<file path="src/rtl/spatz_pkg.sv">
// Shared types for the Spatz issue path: execution-unit selector and request word.
// Latency: n/a (types and constants only).
// Backpressure: n/a.
package spatz_pkg;

  // Number of functional units behind the issue controller (VFU, VLSU, VSLDU).
  localparam int NrUnits = 3;

  // CON targets the vector CSR block; unit index = ex_unit value minus 1.
  typedef enum logic [1:0] {
    CON = 2'd0,
    VFU = 2'd1,
    LSU = 2'd2,
    SLD = 2'd3
  } ex_unit_e;

  typedef struct packed {
    logic [7:0] op;
    logic [4:0] vd;
    logic [4:0] vs1;
    logic       reset_vstart;
    ex_unit_e   ex_unit;
  } spatz_req_t;

  localparam int ReqWidth = $bits(spatz_req_t);

  typedef enum logic {
    IDLE  = 1'b0,
    DRAIN = 1'b1
  } issue_state_e;

endpackage

</file>
<file path="src/rtl/spatz_issue_cnt.sv">
// In-flight op counter for one unit: up on issue, down on retire, saturating.
// Latency: count updates at the clock edge after inc/dec; flags are registered-state only.
// Backpressure: full_o blocks further issue upstream; a retire at zero is ignored.
module spatz_issue_cnt #(
  parameter int MaxOutstanding = 4,
  localparam int CntWidth = $clog2(MaxOutstanding + 1)
) (
  input  logic                clk_i,
  input  logic                rst_i,
  input  logic                inc_i,
  input  logic                dec_i,
  output logic [CntWidth-1:0] cnt_o,
  output logic                full_o,
  output logic                empty_o
);

  localparam logic [CntWidth-1:0] MaxCnt = CntWidth'(MaxOutstanding);

  logic [CntWidth-1:0] cnt_q, cnt_d;
  logic                dec_eff;

  assign full_o  = (cnt_q == MaxCnt);
  assign empty_o = (cnt_q == '0);
  // A retire pulse with nothing in flight must not wrap the counter.
  assign dec_eff = dec_i & ~empty_o;
  assign cnt_o   = cnt_q;

  // Next count: simultaneous issue and retire cancel; never step past the limits.
  always_comb begin
    cnt_d = cnt_q;
    if (inc_i && !dec_eff && !full_o) begin
      cnt_d = cnt_q + CntWidth'(1);
    end else if (dec_eff && !inc_i) begin
      cnt_d = cnt_q - CntWidth'(1);
    end
  end

  // Counter register.
  always_ff @(posedge clk_i or posedge rst_i) begin
    if (rst_i) begin
      cnt_q <= '0;
    end else begin
      cnt_q <= cnt_d;
    end
  end

`ifndef SYNTHESIS
  // Flag a retire pulse from a unit that has nothing outstanding.
  always_ff @(posedge clk_i) begin
    if (!rst_i) begin
      assert (!(dec_i && empty_o))
        else $warning("spatz_issue_cnt: retire pulse with no op in flight ignored");
    end
  end
`endif

endmodule

</file>
<file path="src/rtl/spatz_issue_ctrl.sv">
// In-order issue of decoded ops to the CSR block or one functional unit; config ops wait for all units to drain.
// Latency: zero-cycle issue (request to valid/ready is combinational); config ops wait in DRAIN until counters reach 0.
// Backpressure: req_ready_o follows the target unit ready and its in-flight limit; DRAIN stalls every younger op.
module spatz_issue_ctrl #(
  parameter int NrUnits        = spatz_pkg::NrUnits,
  parameter int MaxOutstanding = 4,
  localparam int CntWidth      = $clog2(MaxOutstanding + 1)
) (
  input  logic                          clk_i,
  input  logic                          rst_i,
  input  logic [spatz_pkg::ReqWidth-1:0] req_i,
  input  logic                          req_valid_i,
  output logic                          req_ready_o,
  input  logic                          vill_i,
  output logic [spatz_pkg::ReqWidth-1:0] vcsr_req_o,
  output logic                          vcsr_valid_o,
  output logic [spatz_pkg::ReqWidth-1:0] unit_req_o,
  output logic [NrUnits-1:0]            unit_valid_o,
  input  logic [NrUnits-1:0]            unit_ready_i,
  input  logic [NrUnits-1:0]            unit_done_i,
  output logic                          illegal_o,
  output logic                          busy_o
);

  import spatz_pkg::*;

  spatz_req_t   req;
  spatz_req_t   unit_req;
  issue_state_e state_q, state_d;

  logic [NrUnits-1:0][CntWidth-1:0] cnt;
  logic [NrUnits-1:0]               full;
  logic [NrUnits-1:0]               empty;
  logic [NrUnits-1:0]               unit_sel;
  logic [NrUnits-1:0]               unit_drained;
  logic                             all_empty;
  logic                             all_drained;
  logic                             is_con;

  assign req        = spatz_req_t'(req_i);
  assign is_con     = (req.ex_unit == CON);
  assign vcsr_req_o = req_i;

  // Units always start from vstart=0 once the op reaches them.
  always_comb begin
    unit_req              = req;
    unit_req.reset_vstart = 1'b1;
  end
  assign unit_req_o = unit_req;

  // Decode the target unit into a one-hot select (zero for CON).
  always_comb begin
    unit_sel = '0;
    for (int i = 0; i < NrUnits; i++) begin
      unit_sel[i] = (int'(req.ex_unit) == i + 1);
    end
  end

  // One in-flight counter per unit; a handshake is the only increment source.
  for (genvar i = 0; i < NrUnits; i++) begin : g_unit
    spatz_issue_cnt #(
      .MaxOutstanding(MaxOutstanding)
    ) u_cnt (
      .clk_i  (clk_i),
      .rst_i  (rst_i),
      .inc_i  (unit_valid_o[i] & unit_ready_i[i]),
      .dec_i  (unit_done_i[i]),
      .cnt_o  (cnt[i]),
      .full_o (full[i]),
      .empty_o(empty[i])
    );
  end

  // Drained means every counter reaches 0 at this edge. No unit issues while
  // draining, so only retire pulses can lower a counter here.
  always_comb begin
    unit_drained = '0;
    for (int i = 0; i < NrUnits; i++) begin
      unit_drained[i] = empty[i] | ((cnt[i] == CntWidth'(1)) & unit_done_i[i]);
    end
  end

  assign all_empty   = &empty;
  assign all_drained = &unit_drained;
  assign busy_o      = (state_q != IDLE) | ~all_empty;

  // Next-state and issue routing; all outputs idle during reset or without a request.
  always_comb begin
    state_d      = state_q;
    req_ready_o  = 1'b0;
    vcsr_valid_o = 1'b0;
    unit_valid_o = '0;
    illegal_o    = 1'b0;
    if (!rst_i && req_valid_i) begin
      case (state_q)
        IDLE: begin
          if (is_con) begin
            if (all_empty) begin
              req_ready_o  = 1'b1;
              vcsr_valid_o = 1'b1;
            end else begin
              state_d = DRAIN;
            end
          end else if (vill_i) begin
            req_ready_o = 1'b1;
            illegal_o   = 1'b1;
          end else begin
            unit_valid_o = unit_sel & ~full;
            req_ready_o  = |(unit_sel & unit_ready_i & ~full);
          end
        end
        DRAIN: begin
          if (all_drained) begin
            req_ready_o  = 1'b1;
            vcsr_valid_o = 1'b1;
            state_d      = IDLE;
          end
        end
        default: state_d = IDLE;
      endcase
    end
  end

  // FSM state register.
  always_ff @(posedge clk_i or posedge rst_i) begin
    if (rst_i) begin
      state_q <= IDLE;
    end else begin
      state_q <= state_d;
    end
  end

endmodule
</file>
<file path="config.mk">
export PLATFORM = ihp-sg13g2
export DESIGN_NAME = spatz_issue_ctrl
export DESIGN_NICKNAME = d
export VERILOG_FILES = /design/src/rtl/spatz_pkg.sv /design/src/rtl/spatz_issue_cnt.sv /design/src/rtl/spatz_issue_ctrl.sv
export SDC_FILE = /design/constraint.sdc
export NUM_CORES = 1
export LEC_CHECK = 0
export BUFFER_PORTS_ARGS = -buffer_cell sg13g2_buf_2
export CORE_MARGIN = 20
export CORE_UTILIZATION = 43
export CTS_CLUSTER_SIZE = 4
export DETAILED_ROUTE_END_ITERATION = 8
export PLACE_DENSITY_LB_ADDON = 0.08
export SETUP_SLACK_MARGIN = 0.05
export SYNTH_ARGS = -nofsm -noshare
export SYNTH_HDL_FRONTEND = slang
export SYNTH_SLANG_ARGS = --single-unit
</file>
<file path="constraint.sdc">
create_clock -name clk_i -period 1.6 [get_ports clk_i]
set_input_delay 0.48 -clock clk_i [delete_from_list [all_inputs] [get_ports clk_i]]
set_output_delay 0.48 -clock clk_i [all_outputs]
set_load 0.02 [all_outputs]
</file>
<file path="ihp-sg13g2_excerpts/config.mk">
# Excerpt of ihp-sg13g2/config.mk
# A value set with ?= is a default, which the design's own settings replace.
export DONT_USE_CELLS += \
sg13g2_lgcp_1 \
sg13g2_sighold \
sg13g2_slgcp_1 \
sg13g2_dfrbp_2
export CORE_MARGIN ?= 17.5
export PLACE_DENSITY ?= 0.65
export MIN_ROUTING_LAYER    ?= Metal2
export MAX_ROUTING_LAYER    ?= Metal5
</file>
<file path="ihp-sg13g2_excerpts/tech.lef">
# Excerpt of ihp-sg13g2/lef/sg13g2_tech.lef
LAYER Metal2
  TYPE ROUTING ;
  DIRECTION VERTICAL ;
  PITCH 0.48 ;
  WIDTH 0.20 ;
END Metal2
LAYER Metal3
  TYPE ROUTING ;
  DIRECTION HORIZONTAL ;
  PITCH 0.42 ;
  WIDTH 0.20 ;
END Metal3
LAYER Metal4
  TYPE ROUTING ;
  DIRECTION VERTICAL ;
  PITCH 0.48 ;
  WIDTH 0.20 ;
END Metal4
LAYER Metal5
  TYPE ROUTING ;
  DIRECTION HORIZONTAL ;
  PITCH 0.42 ;
  WIDTH 0.20 ;
END Metal5
# Excerpt of ihp-sg13g2/lef/sg13g2_stdcell.lef
SITE CoreSite
  CLASS CORE ;
  SIZE 0.48 BY 3.78 ;
END CoreSite
</file>
<file path="ihp-sg13g2_excerpts/setRC.tcl">
# Excerpt of ihp-sg13g2/setRC.tcl
# Resistance in kohm and capacitance in pF, per um of wire. Final timing uses extracted values instead.
set_layer_rc -layer Metal2 -resistance 2.53519E-03 -capacitance 1.69121E-04
set_layer_rc -layer Metal3 -resistance 1.54329E-03 -capacitance 1.82832E-04
set_layer_rc -layer Metal4 -resistance 6.31424E-04 -capacitance 1.66454E-04
set_layer_rc -layer Metal5 -resistance 6.84051E-04 -capacitance 8.57431E-05
set_wire_rc -signal -resistance 2.07259E-03 -capacitance 1.73072E-04
set_wire_rc -clock -resistance 2.48603E-03 -capacitance 1.44812E-04
</file>
<file path="ihp-sg13g2_excerpts/cells.lib">
/* Excerpt of the cell library that the flow read, with its values unchanged. It holds, for a
   selection of cell families, the type with the most instances after synthesis (run 1). Some cells
   of the worst setup path after synthesis (run 1) are included. Some of that path's arcs have their
   delay table, with only the index points near the path's slews and loads. Where several tables fit
   an arc's edges, the slowest sets its delay; tables that set no delay on this path are left out.
   Further tables are examples, with their first few index points only. Other cells, attributes and
   tables are omitted. */
/* ihp-sg13g2/lib/sg13g2_stdcell_typ_1p20V_25C.lib */
library (sg13g2_stdcell_typ_1p20V_25C) {
  delay_model : table_lookup;
  capacitive_load_unit (1,pf);
  leakage_power_unit : "1pW";
  time_unit : "1ns";
  voltage_unit : "1V";
  nom_temperature : 25;
  nom_voltage : 1.2;
  operating_conditions (sg13g2_stdcell_typ_1p20V_25C) {
    process : 1;
    temperature : 25;
    voltage : 1.2;
  }
  lu_table_template (TIMING_DELAY_7x7ds1) {
    variable_1 : input_net_transition;
    variable_2 : total_output_net_capacitance;
  }
  power_lut_template (passive_POWER_7x1ds1) {
    variable_1 : input_transition_time;
  }
  cell (sg13g2_buf_1) {
    area : 7.2576;
    cell_leakage_power : 110.317;
    pin (X) {
      direction : "output";
      function : "A";
    }
    pin (A) {
      direction : "input";
      capacitance : 0.00226339;
    }
  }
  cell (sg13g2_buf_4) {
    area : 14.5152;
    pin (X) {
      direction : "output";
      function : "A";
      timing () {
        related_pin : "A";
        timing_sense : positive_unate;
        timing_type : combinational;
        cell_fall (TIMING_DELAY_7x7ds1) {
          index_1 ("0.0186, 0.0966, 0.174");
          index_2 ("0.001, 0.0936");
          values ( \
            "0.0624446, 0.126646", \
            "0.0998451, 0.165055", \
            "0.124525, 0.191821" \
          );
        }
      }
    }
    pin (A) {
      direction : "input";
      capacitance : 0.00370215;
    }
  }
  cell (sg13g2_dfrbpq_1) {
    area : 48.9888;
    cell_leakage_power : 510.516;
    pin (Q) {
      direction : "output";
      function : "IQ";
    }
    pin (CLK) {
      direction : "input";
      capacitance : 0.00276968;
      internal_power () {
        rise_power (passive_POWER_7x1ds1) {
          index_1 ("0.0186, 0.0966, 0.174");
          values ( \
            "0.0110468, 0.0106605, 0.0106869" \
          );
        }
      }
    }
    pin (D) {
      direction : "input";
      capacitance : 0.00141962;
    }
    pin (RESET_B) {
      direction : "input";
      capacitance : 0.00508666;
    }
    ff (IQ,IQN) {
      clear : "RESET_B'";
      clocked_on : "CLK";
      next_state : "D";
    }
  }
  cell (sg13g2_inv_1) {
    area : 5.4432;
    pin (Y) {
      direction : "output";
      function : "!(A)";
      timing () {
        related_pin : "A";
        timing_sense : negative_unate;
        timing_type : combinational;
        cell_rise (TIMING_DELAY_7x7ds1) {
          index_1 ("0.0186, 0.0966, 0.174");
          index_2 ("0.001, 0.0234");
          values ( \
            "0.0205647, 0.0848969", \
            "0.0398334, 0.127379", \
            "0.0494593, 0.16103" \
          );
        }
      }
    }
    pin (A) {
      direction : "input";
      capacitance : 0.00286745;
    }
  }
  cell (sg13g2_nand3b_1) {
    area : 12.7008;
    pin (Y) {
      direction : "output";
      function : "!(!A_N*B*C)";
      timing () {
        related_pin : "C";
        timing_sense : negative_unate;
        timing_type : combinational;
        cell_fall (TIMING_DELAY_7x7ds1) {
          index_1 ("0.0186, 0.0966");
          index_2 ("0.001, 0.0234");
          values ( \
            "0.0602347, 0.196311", \
            "0.0852217, 0.226951" \
          );
        }
      }
    }
    pin (A_N) {
      direction : "input";
      capacitance : 0.00222256;
    }
    pin (B) {
      direction : "input";
      capacitance : 0.00297309;
    }
    pin (C) {
      direction : "input";
      capacitance : 0.00298984;
    }
  }
  cell (sg13g2_nor2_1) {
    area : 7.2576;
    cell_leakage_power : 82.9235;
    pin (Y) {
      direction : "output";
      function : "!(A+B)";
    }
    pin (A) {
      direction : "input";
      capacitance : 0.00304068;
    }
    pin (B) {
      direction : "input";
      capacitance : 0.00291906;
    }
  }
  cell (sg13g2_nor3_1) {
    area : 9.072;
    pin (Y) {
      direction : "output";
      function : "!(A+B+C)";
      timing () {
        related_pin : "C";
        timing_sense : negative_unate;
        timing_type : combinational;
        cell_rise (TIMING_DELAY_7x7ds1) {
          index_1 ("0.0186, 0.0966");
          index_2 ("0.001, 0.0234");
          values ( \
            "0.05497, 0.255903", \
            "0.079928, 0.28532" \
          );
        }
      }
    }
    pin (A) {
      direction : "input";
      capacitance : 0.00301098;
    }
    pin (B) {
      direction : "input";
      capacitance : 0.00302226;
    }
    pin (C) {
      direction : "input";
      capacitance : 0.00289876;
    }
  }
  cell (sg13g2_o21ai_1) {
    area : 9.072;
    cell_leakage_power : 126.64;
    pin (Y) {
      direction : "output";
      function : "!((A1+A2)*B1)";
      timing () {
        related_pin : "B1";
        timing_sense : negative_unate;
        timing_type : combinational;
        when : "(!A1 * A2)";
        cell_fall (TIMING_DELAY_7x7ds1) {
          index_1 ("0.0186, 0.0966");
          index_2 ("0.001, 0.0234");
          values ( \
            "0.0305325, 0.125421", \
            "0.0513187, 0.164905" \
          );
        }
      }
    }
    pin (A1) {
      direction : "input";
      capacitance : 0.00337155;
    }
    pin (A2) {
      direction : "input";
      capacitance : 0.0033406;
    }
    pin (B1) {
      direction : "input";
      capacitance : 0.00320963;
    }
  }
}
</file>
# Yosys cells after proc, flatten, opt, wreduce, memory -nomap -nowiden
# Index checks and enable logic that the tools add are counted.
classes:
  add_sub_neg: 6
  mul: 0
  div: 0
  order_cmp: 0
  n_eq_ne: 9
  shifts: 0
  n_mux: 27
  n_bitwise: 22
  n_reduce_logical: 30
ops:
  columns: ["cell", "n"]
  rows:
  - ["$mux W3", 10]
  - ["$mux W1", 14]
  - ["$logic_and A1 B1 Y1", 10]
  - ["$logic_not A1 Y1", 10]
  - ["$add A3 B1 Y3 const B", 3]
  - ["$and A1 B1 Y1", 9]
  - ["$and A3 B3 Y3", 3]
  - ["$eq A3 B1 Y1 const B", 3]
  - ["$eq A3 B3 Y1 const B", 3]
  - ["$logic_not A3 Y1", 3]
  - ["$sub A3 B1 Y3 const B", 3]
  - ["$pmux W1 S2", 3]
  - ["$reduce_and A3 Y1", 2]
  - ["$reduce_bool A2 Y1", 3]
  - ["$not A1 Y1", 5]
  - ["$eq A2 B2 Y1 const B", 2]
  - ["$or A1 B1 Y1", 4]
  - ["$not A3 Y3", 1]
  - ["$reduce_or A3 Y1", 1]
  - ["$eq A2 B1 Y1 const B", 1]
  - ["$logic_not A2 Y1", 1]
word_totals:
  reg_bits: 10
  latch_bits: 0
  ram_bits: 0
  mem_bits_ro: 0
  inputBits: 31
  word_cells: 98
  memories: 0

# Longest topological paths before layout
# Gate-level depths: netlist (run 1).
logic_depth:
  ltp_word: 12
  depth_mapped: 7
  mapped_depth_nobuf: 5

# Hierarchy
# Synthesis (run 1) repeated with hierarchy kept, for this count alone.
hier_totals:
  hier_cells: 169
  area_unflattened_um2: 1963.2
by_module_without_submodules:
  columns: ["mod", "instances", "cells_per_inst", "area_per_inst_um2"]
  rows:
  - ["spatz_issue_cnt", 3, 27, 399.2]
  - ["spatz_issue_ctrl", 1, 88, 765.7]

# Worst setup path after synthesis (run 1)
# No wires, ideal clock.
synth_path:
  path_kind: "in2out"
  startpoint: "input port req_valid_i"
  endpoint: "output port unit_valid_o[1]"
  arrival_time_ps: 1168
  t_required_ps: 1120
  slack_ps: -48
  cell_stages: 7
  n_path_buf: 2
  cell_sequence: "nor2b_2 -> nand3b_1 -> buf_4 -> buf_4 -> inv_1 -> o21ai_1 -> nor3_1"
synth_via:
  elab_chain_len: 2
synth_lines:
  columns: ["element", "line_no", "rtl"]
  rows:
  - ["start, declared", "spatz_issue_ctrl.sv:12", "input logic req_valid_i,"]
  - ["$logic_and A1 B1 Y1", "spatz_issue_ctrl.sv:94", "if (!rst_i && req_valid_i) begin"]
  - ["$mux W3", "spatz_issue_ctrl.sv:94", null]
  - ["end, declared", "spatz_issue_ctrl.sv:18", "output logic [NrUnits-1:0] unit_valid_o,"]
# Every way passes these cells.

# Worst setup path in the final report (run 1)
layout_path:
  startpoint: "input port unit_done_i[1]"
  endpoint: "output port vcsr_valid_o"
layout_via:
  elab_chain_len: 6
layout_lines:
  columns: ["element", "line_no", "rtl"]
  rows:
  - ["start, declared", "spatz_issue_ctrl.sv:20", "input logic [NrUnits-1:0] unit_done_i,"]
  - ["$and A1 B1 Y1", "spatz_issue_ctrl.sv:79", "unit_drained[i] = empty[i] | ((cnt[i] == CntWidth'(1)) & unit_done_i[i]);"]
  - ["$or A1 B1 Y1", "spatz_issue_ctrl.sv:79", null]
  - ["$reduce_and A3 Y1", "spatz_issue_ctrl.sv:84", "assign all_drained = &unit_drained;"]
  - ["$mux W1", "spatz_issue_ctrl.sv:113", "if (all_drained) begin"]
  - ["$pmux W1 S2", "spatz_issue_ctrl.sv:95", "case (state_q)"]
  - ["$mux W1", "spatz_issue_ctrl.sv:94", null]
  - ["end, declared", "spatz_issue_ctrl.sv:16", "output logic vcsr_valid_o,"]
# Every way passes these cells.

# Use of the excerpt's cells after synthesis (run 1)
synth_cells_by_type:
  columns: ["lib_cell", "n", "total_area_um2"]
  rows:
  - ["buf_1", 42, 304.8]
  - ["o21ai_1", 18, 163.3]
  - ["nor2_1", 15, 108.9]
  - ["dfrbpq_1", 10, 489.9]
  - ["inv_1", 10, 54.4]
  - ["nor3_1", 7, 63.5]
  - ["nand3b_1", 3, 38.1]
  - ["buf_4", 2, 29.0]
  - ["other types (17)", 50, 511.5]
  - ["all cells", 157, 1763.5]

# Slew, load and delay along the worst setup path after synthesis (run 1)
# No wires, ideal clock.
synth_launch:
  path_kind: "in2out"
  input_arrival_ns: 0.4800
synth_path_arcs:
  columns: ["lib_cell", "pins", "edge_in_out", "in_slew_ns", "load_pF", "cell_delay_ns"]
  rows:
  - ["nor2b_2", "B_N -> Y", "rise -> rise", 0.0000, 0.0091, 0.0934]
  - ["nand3b_1", "C -> Y", "rise -> fall", 0.0559, 0.0036, 0.0879]
  - ["buf_4", "A -> X", "fall -> fall", 0.0591, 0.0208, 0.0958]
  - ["buf_4", "A -> X", "fall -> fall", 0.0321, 0.0302, 0.0892]
  - ["inv_1", "A -> Y", "fall -> rise", 0.0380, 0.0064, 0.0422]
  - ["o21ai_1", "B1 -> Y", "rise -> fall", 0.0376, 0.0028, 0.0437]
  - ["nor3_1", "C -> Y", "fall -> rise", 0.0462, 0.0200, 0.2356]
synth_capture:
  arrival_time_ns: 1.1678
  t_required_ns: 1.1200
  slack_ns: -0.0478

==> impl_results.md, run 1 <==
* Largest net degree at the start of global routing at 9
* Syn avg cell area at 11.23 um2
* Internal power at 648.1 uW
* Worst path slowest cell: nand4_1
* Nature of the critical path startpoint: input port
* Cell with the most instances after synthesis: buf_1
* Part of the power in the clock network at 10.0%
* Fraction of layout cells with a size suffix above 1 at 27.43%
* Post-synth cell types at 25
* Die H at 104.0 um
* All-Layer GR Usage at 4.829%
* Clock transition at path regs at 0.06 ns
* Vias per cell at 5.891
* Delay-heaviest family, CP: buffers and inverters
* Critical path fanouts, max at 2
* Synthesized cell area at 1764 um2
* Final setup viols at 2
* Primary FF master, synth: dfrbpq_1
* CTS Buffer Depth at 2
* Routed vias at 1031
* Reg2Reg Depth at 14
* Unrepaired setup endpoints after global routing: yes
* Clock Sinks at 10
* Commonest cells in the synthesized netlist: buf_1 (42), o21ai_1 (18), nor2_1 (15), dfrbpq_1 (10), inv_1 (10)
* Part of the power in registers at 46.4%
* Starting Density at 45.68%
* Violated checks: negative setup slack
* Final instance area at 2221 um2
* Area of the multi-input gates at 947.1 um2
* Port-buffer cells at 22
* Min-Delay Path Class: reg2reg
* Area after DPL at 1814 um2
* Well Taps at 0
* Biggest cell delay along the critical path at 0.15 ns
* Final Hold Vio Count at 0
* Max VDD drop at 5986 uV
* Bufs and invs on worst path at 4
* HPWL after DPL at 2871 um
* Hold_buf cts at 0
* Fmax at 0.6097 GHz
* Sw Ratio at 31.48%
* Die Wd at 104.0 um
* Global-route wire length before repair at 5760 um
* Routed WL at 3773 um
* Cell taking the most area after synthesis: dfrbpq_1
* Clock root buffer: buf_2
* Row count at 16
* ANT cells at 0
* DRC at 0
* Largest cells by area after synthesis: dfrbpq_1 (28%), buf_1 (17%), o21ai_1 (9.3%), nor2_1 (6.2%), a21oi_1 (3.6%)
* Required time worst endpoint at 1.12 ns
* Worst setup margin at -0.04027 ns
* H-tree Lvls at 1
* Crit. path cell count at 8
* ANT nets after route at 0
* Initial antenna violation count at 0
* Setup Slack @ Placement at 0.01651 ns
* Reg area at 502.6 um2
* DR WL/cell at 21.56 um
* Critical Path AT at 1.16 ns
* Worst Tran Pin Value at 0.2125 ns
* Clock latency on the worst-skew pair at 0.16 ns
* TritonCTS clock tree: built
* Clock skew at 0.002310 ns
* Layout Nets at 208
* Max Cap Viol at 0
* I/O pins at 80
* #FFs+latches synth at 10
* Max-fanout violation count at 0
* Post-synth top area share at 27.78%
* Logic pwr share at 43.6%
* TritonCTS buffer count at 3
* Detailed Route Iter0 Violations at 85
* Fin crit share at 102.5%
* Final core utilization at 57.52%
* Pleak at 0.1171 uW
* Syn Inst Count at 157
* Rel. slew slack at 91.52%
* Number of global-route vias before repair at 932
* Post-layout min period at 1.640 ns
* Status: complete, but fails checks
* Syn Nets at 188
* YS warnings at 1
* CP Cell Sequence: buf_16, nand2b_1, nand4_1, buf_1, nor2_2, inv_2, a21oi_2, buf_8
* Fillers at 221
* Area grow syn2layout at 25.93%
* Worst hold stages at 2
* Switch Pwr at 297.8 uW
* Core region area at 3861 um2
* Max-slew violations at 0
* Reg2reg setup slack at 0.20 ns
* Setup CP Type: in2out
* Sequential fraction of the synthesis area at 27.78%
* Placer Congestion at 0.4880
* Grt total ovfl at 0
* Pre-Repair DR Iteration Count at 4
* Die area at 10820 um2
* Worst Setup End Kind: output port
* PwrDens at 426.0 nW/um2
==> area by class of cell <==
type                       instances  share of cell area, %
timing repair buffer              59                  30.64
clock buffer                       3                  1.225
sequential                        10                  22.63
multi-input combinational         92                  42.65
inverter                          10                  2.533
tie                                1                 0.3268
==> path summary, 6_finish.rpt <==
check | from | end
worst max-delay path | unit_done_i[1] | vcsr_valid_o
worst min-delay path | state_q | state_q
worst max register to register | g_unit[1].u_cnt.cnt_o[0] | state_q
worst min register to register | state_q | state_q
max in group asynchronous | rst_i | g_unit[1].u_cnt.cnt_o[1]
min in group asynchronous | rst_i | g_unit[0].u_cnt.cnt_o[0]
==> worst min-delay path: stages (launching register included) <==
cell      delay, ns
dfrbpq_2       0.22
a21oi_1        0.05
a21oi_1        0.03
==> metrics by stage <==
step | cells | hold WS (ns) | total power [uW] | TNS (ns)
final | 175 | 0.3278 | 946.1 | -0.06385
after floorplan | 157 | 0.2960 | 658.4 | 0
after detailed placement | 158 | 0.3236 | 719.4 | 0
after global placement | 158 | 0.3251 | 719.1 | 0
after CTS | 172 | 0.3447 | 864.2 | 0
after global routing | 175 | 0.3473 | 999.9 | -0.1663
==> cells in the final DEF, fill, tap and decap left out, drive strengths merged <==
| cell type | instances |
|---|---|
| a21o | 2 |
| a21oi | 7 |
| a221oi | 3 |
| a22oi | 3 |
| and2 | 3 |
| and3 | 1 |
| buf | 62 |
| dfrbpq | 10 |
| inv | 10 |
| nand2 | 7 |
| nand2b | 5 |
| nand3 | 1 |
| nand3b | 3 |
| nand4 | 3 |
| nor2 | 15 |
| nor2b | 3 |
| nor3 | 7 |
| nor4 | 2 |
| o21ai | 18 |
| or2 | 3 |
| or3 | 3 |
| tiehi | 1 |
| xor2 | 3 |
==> kinds of logic (layout without fill, tap and decap cells) <==
kind of cell / after synthesis / after routing / share of synthesized area [%]
and+or+nand+nor: 56 / 56 / 28.71
buffers and inverters: 54 / 72 / 22.02
AOI/OAI and AO/OA: 33 / 33 / 18.62
DFF: 10 / 10 / 27.78
xor gates and xnor gates: 3 / 3 / 2.469
other: 1 / 1 / 0.4115
==> timing repair <==
item | 4_1_cts | 5_1_grt
pin swaps | 8 | 11
hold endpoints to repair | 0 | 0
resized for setup | 8 | 26
setup buffers | 11 | 6
endpoints found under the setup margin | 5 | 7
==> sequential cells by signal, summed over array words and instances, names as in the netlist <==
signal and count:
g_unit.u_cnt.cnt_o 9, state_q 1
==> routing by layer <==
layer   vias to the layer above  track usage, %  wire length, um
Metal2                      452           13.25             2152
Metal5                        -               0                0
Metal4                        0          0.5464              137
Metal3                       48           6.525             1483
Metal1                      531               -                -
==> power groups by stage <==
| stage | clock [uW] | sequential (uW) | combinational, uW |
|---|---|---|---|
| 2_1_floorplan | 0 | 435 | 224 |
| 3_3_place_gp | 0 | 437 | 282 |
| 3_5_place_dp | 0 | 439 | 280 |
| 4_1_cts | 100 | 432 | 332 |
| 5_1_grt | 110 | 442 | 448 |
| 6_report | 94.2 | 439 | 413 |
Note: power is estimated with default switching activity, not from simulation.
==> run 2, diff against run 1 <==
- CAP_MARGIN: unset -> 20
- SKIP_CTS_REPAIR_TIMING: unset -> 1
==> run 2 against run 1 <==
Net effect:
- die area unchanged
- global-route usage decreased by 0.16 points
- wire length decreased by 4.3%
- combinational power decreased by 16%
- the run still ends with negative setup slack unresolved
- first-iteration DRC count decreased by 31%
- sequential power about the same
- final cell count decreased by 5.7%
- critical path depth decreased by 1
==> impl_results.md, run 2 (synthesis gave the netlist of run 1 again) <==
* Status: complete, but fails checks
* Violated checks: negative setup slack
* Critical Path AT at 1.13 ns (-0.03 ns)
* Critical path fanouts, max at 2 (unchanged)
* Number of global-route vias before repair at 914 (-1.9%)
* Well Taps at 0 (unchanged)
* Worst Setup End Kind: output port
* Clock skew at 0.002916 ns (+0.0006059 ns)
* Worst setup margin at -0.009134 ns (+0.03114 ns)
* Routed WL at 3610 um (-4.3%)
* Starting Density at 45.68% (unchanged)
* Pleak at 0.1207 uW (+3.1%)
* Worst hold stages at 2 (unchanged)
* Unrepaired setup endpoints after global routing: yes
* Tot Pwr at 880.1 uW (-7.0%)
* Metal3 wire length at 1474 um (-0.61%)
* TritonCTS buffer count at 3 (unchanged)
* Initial antenna violation count at 0 (unchanged)
* Clock root buffer: buf_2
* Max reg flops at 9 (unchanged)
* Routed vias at 981 (-4.8%)
* Max VDD drop at 5330 uV (-11%)
* I/O pins at 80 (unchanged)
* Bufs and invs on worst path at 2 (-2)
* Fmax at 0.6215 GHz (+1.9%)
* Detailed Route Iter0 Violations at 59 (-31%)
* Min-Delay Path Class: reg2reg
* Pre-Repair DR Iteration Count at 4 (unchanged)
* Die Wd at 104.0 um (unchanged)
* Global-route wire length before repair at 5580 um (-3.1%)
* PwrDens at 421.1 nW/um2 (-1.2%)
* Most common cell on crit path: nor2_2
* Reg2Reg Depth at 6 (-8)
* Required time worst endpoint at 1.12 ns (about the same)
* Port-buffer cells at 22 (unchanged)
* TritonCTS clock tree: built
* Grt total ovfl at 0 (unchanged)
* Commonest non-fill, non-tap cell in the layout: buf_1
* Post-layout min period at 1.609 ns (-0.03114 ns)
* Crit. path cell count at 7 (-1)
* Die H at 104.0 um (unchanged)
* Biggest cell delay along the critical path at 0.17 ns (+0.02 ns)
* Most frequent cells in the layout: buf_1 (27), o21ai_1 (18), buf_2 (17), nor2_1 (9), inv_1 (9)
* Wl on Metal2 at 2042 um (-5.1%)
* Setup CP Type: in2out
* All-Layer GR Usage at 4.673% (-0.16 points)
* ANT nets after route at 0 (unchanged)
* Fin crit share at 100.6% (-1.9 points)
* H-tree Lvls at 1 (unchanged)
* Max Cap Viol at 0 (unchanged)
* Vias per cell at 5.945 (+0.92%)
* Metal4 Wirelength at 94 um (-31%)
* Nature of the critical path startpoint: input port
* Delay-heaviest family, CP: simple AND/OR/NAND/NOR gates
* HPWL after DPL at 2871 um (unchanged)
* Final core utilization at 54.14% (-3.4 points)
* ANT cells at 0 (unchanged)
* Core region area at 3861 um2 (unchanged)
* Worst path slowest cell: nand4_1
* Die area at 10820 um2 (unchanged)
* Row count at 16 (unchanged)
* Placer Congestion at 0.4880 (unchanged)
* CTS Buffer Depth at 2 (unchanged)
* DRC at 0 (unchanged)
* Layout Nets at 198 (-4.8%)
* Max-fanout violation count at 0 (unchanged)
* CP Cell Sequence: buf_2, nand2b_1, nand4_1, nor2_2, a21oi_2, nor2_2, buf_8
* Clock transition at path regs at 0.06 ns (about the same)
* Rel. slew slack at 91.36% (-0.16 points)
* Largest net degree at the start of global routing at 9 (unchanged)
* Fraction of layout cells with a size suffix above 1 at 27.27% (-0.16 points)
* Final setup viols at 2 (unchanged)
* Area grow syn2layout at 18.52%
* Final Hold Vio Count at 0 (unchanged)
* Worst Tran Pin Value at 0.2166 ns (+0.004118 ns)
* DR WL/cell at 21.88 um (+1.5%)
* Clock latency on the worst-skew pair at 0.16 ns (about the same)
* Clock Sinks at 10 (unchanged)
* Max-slew violations at 0 (unchanged)
run 2: cell count changes in the layout (fill, tap and decap cells not counted), sizes merged:
cell,change
buf,-10
run 2: worst reg2reg max path, stage by stage (launching register included):
cell      delay [ns]
dfrbpq_2        0.23
nand3b_1        0.15
buf_1           0.16
buf_1           0.14
o21ai_1         0.16
o21ai_1         0.09
a221oi_1        0.14
run 2: final cells by class:
| cell class | instances | area [um2] |
|---|---|---|
| clock buffers | 3 | 27.22 |
| fillers | 237 | 1771 |
| inverters | 10 | 56.25 |
| multi-input cells | 92 | 943.5 |
| flip-flops and latches | 10 | 500.8 |
| tie cells | 1 | 7.258 |
| repair buffers | 49 | 555.2 |
run 2: through the flow:
stage / instance area [um2] / setup TNS, ns / std cells / worst slack (ns) / hold slack (ns)
final: 2090 / -0.01287 / 165 / -0.009134 / 0.3216
after global placement: 1814 / 0 / 158 / 0.01046 / 0.3251
after global routing: 2090 / -0.1220 / 165 / -0.06315 / 0.3547
after floorplan: 1782 / 0 / 157 / 0.01080 / 0.2960
after detailed placement: 1814 / 0 / 158 / 0.01651 / 0.3236
after CTS: 1842 / -0.002675 / 161 / -0.002675 / 0.3447
run 2: final timing paths:
| kind | startpoint | to | slack (ns) |
|---|---|---|---|
| hold / removal | g_unit[2].u_cnt.cnt_o[2] | g_unit[2].u_cnt.cnt_o[2] | 0.32 |
| setup / recovery | unit_done_i[1] | req_ready_o | -0.009 |
| hold reg to reg | g_unit[2].u_cnt.cnt_o[2] | g_unit[2].u_cnt.cnt_o[2] | 0.32 |
| setup reg to reg | state_q | g_unit[0].u_cnt.cnt_o[2] | 0.40 |
| max in group asynchronous | rst_i | g_unit[1].u_cnt.cnt_o[1] | 0.63 |
| min in group asynchronous | rst_i | g_unit[0].u_cnt.cnt_o[0] | 0.68 |
run 2: per-layer routing:
layer   up-vias  GRT usage (%)  share of wire [%]
Metal5        -              0                  0
Metal1      512              -                  -
Metal3       40          6.458                 41
Metal2      429          12.61                 57
Metal4        0         0.5464                2.6
run 2: power breakdown:
part | internal (uW) | switching [uW]
combinational | 165 | 182
clock | 37.4 | 54.8
sequential | 402 | 38.2
total | 605 | 275
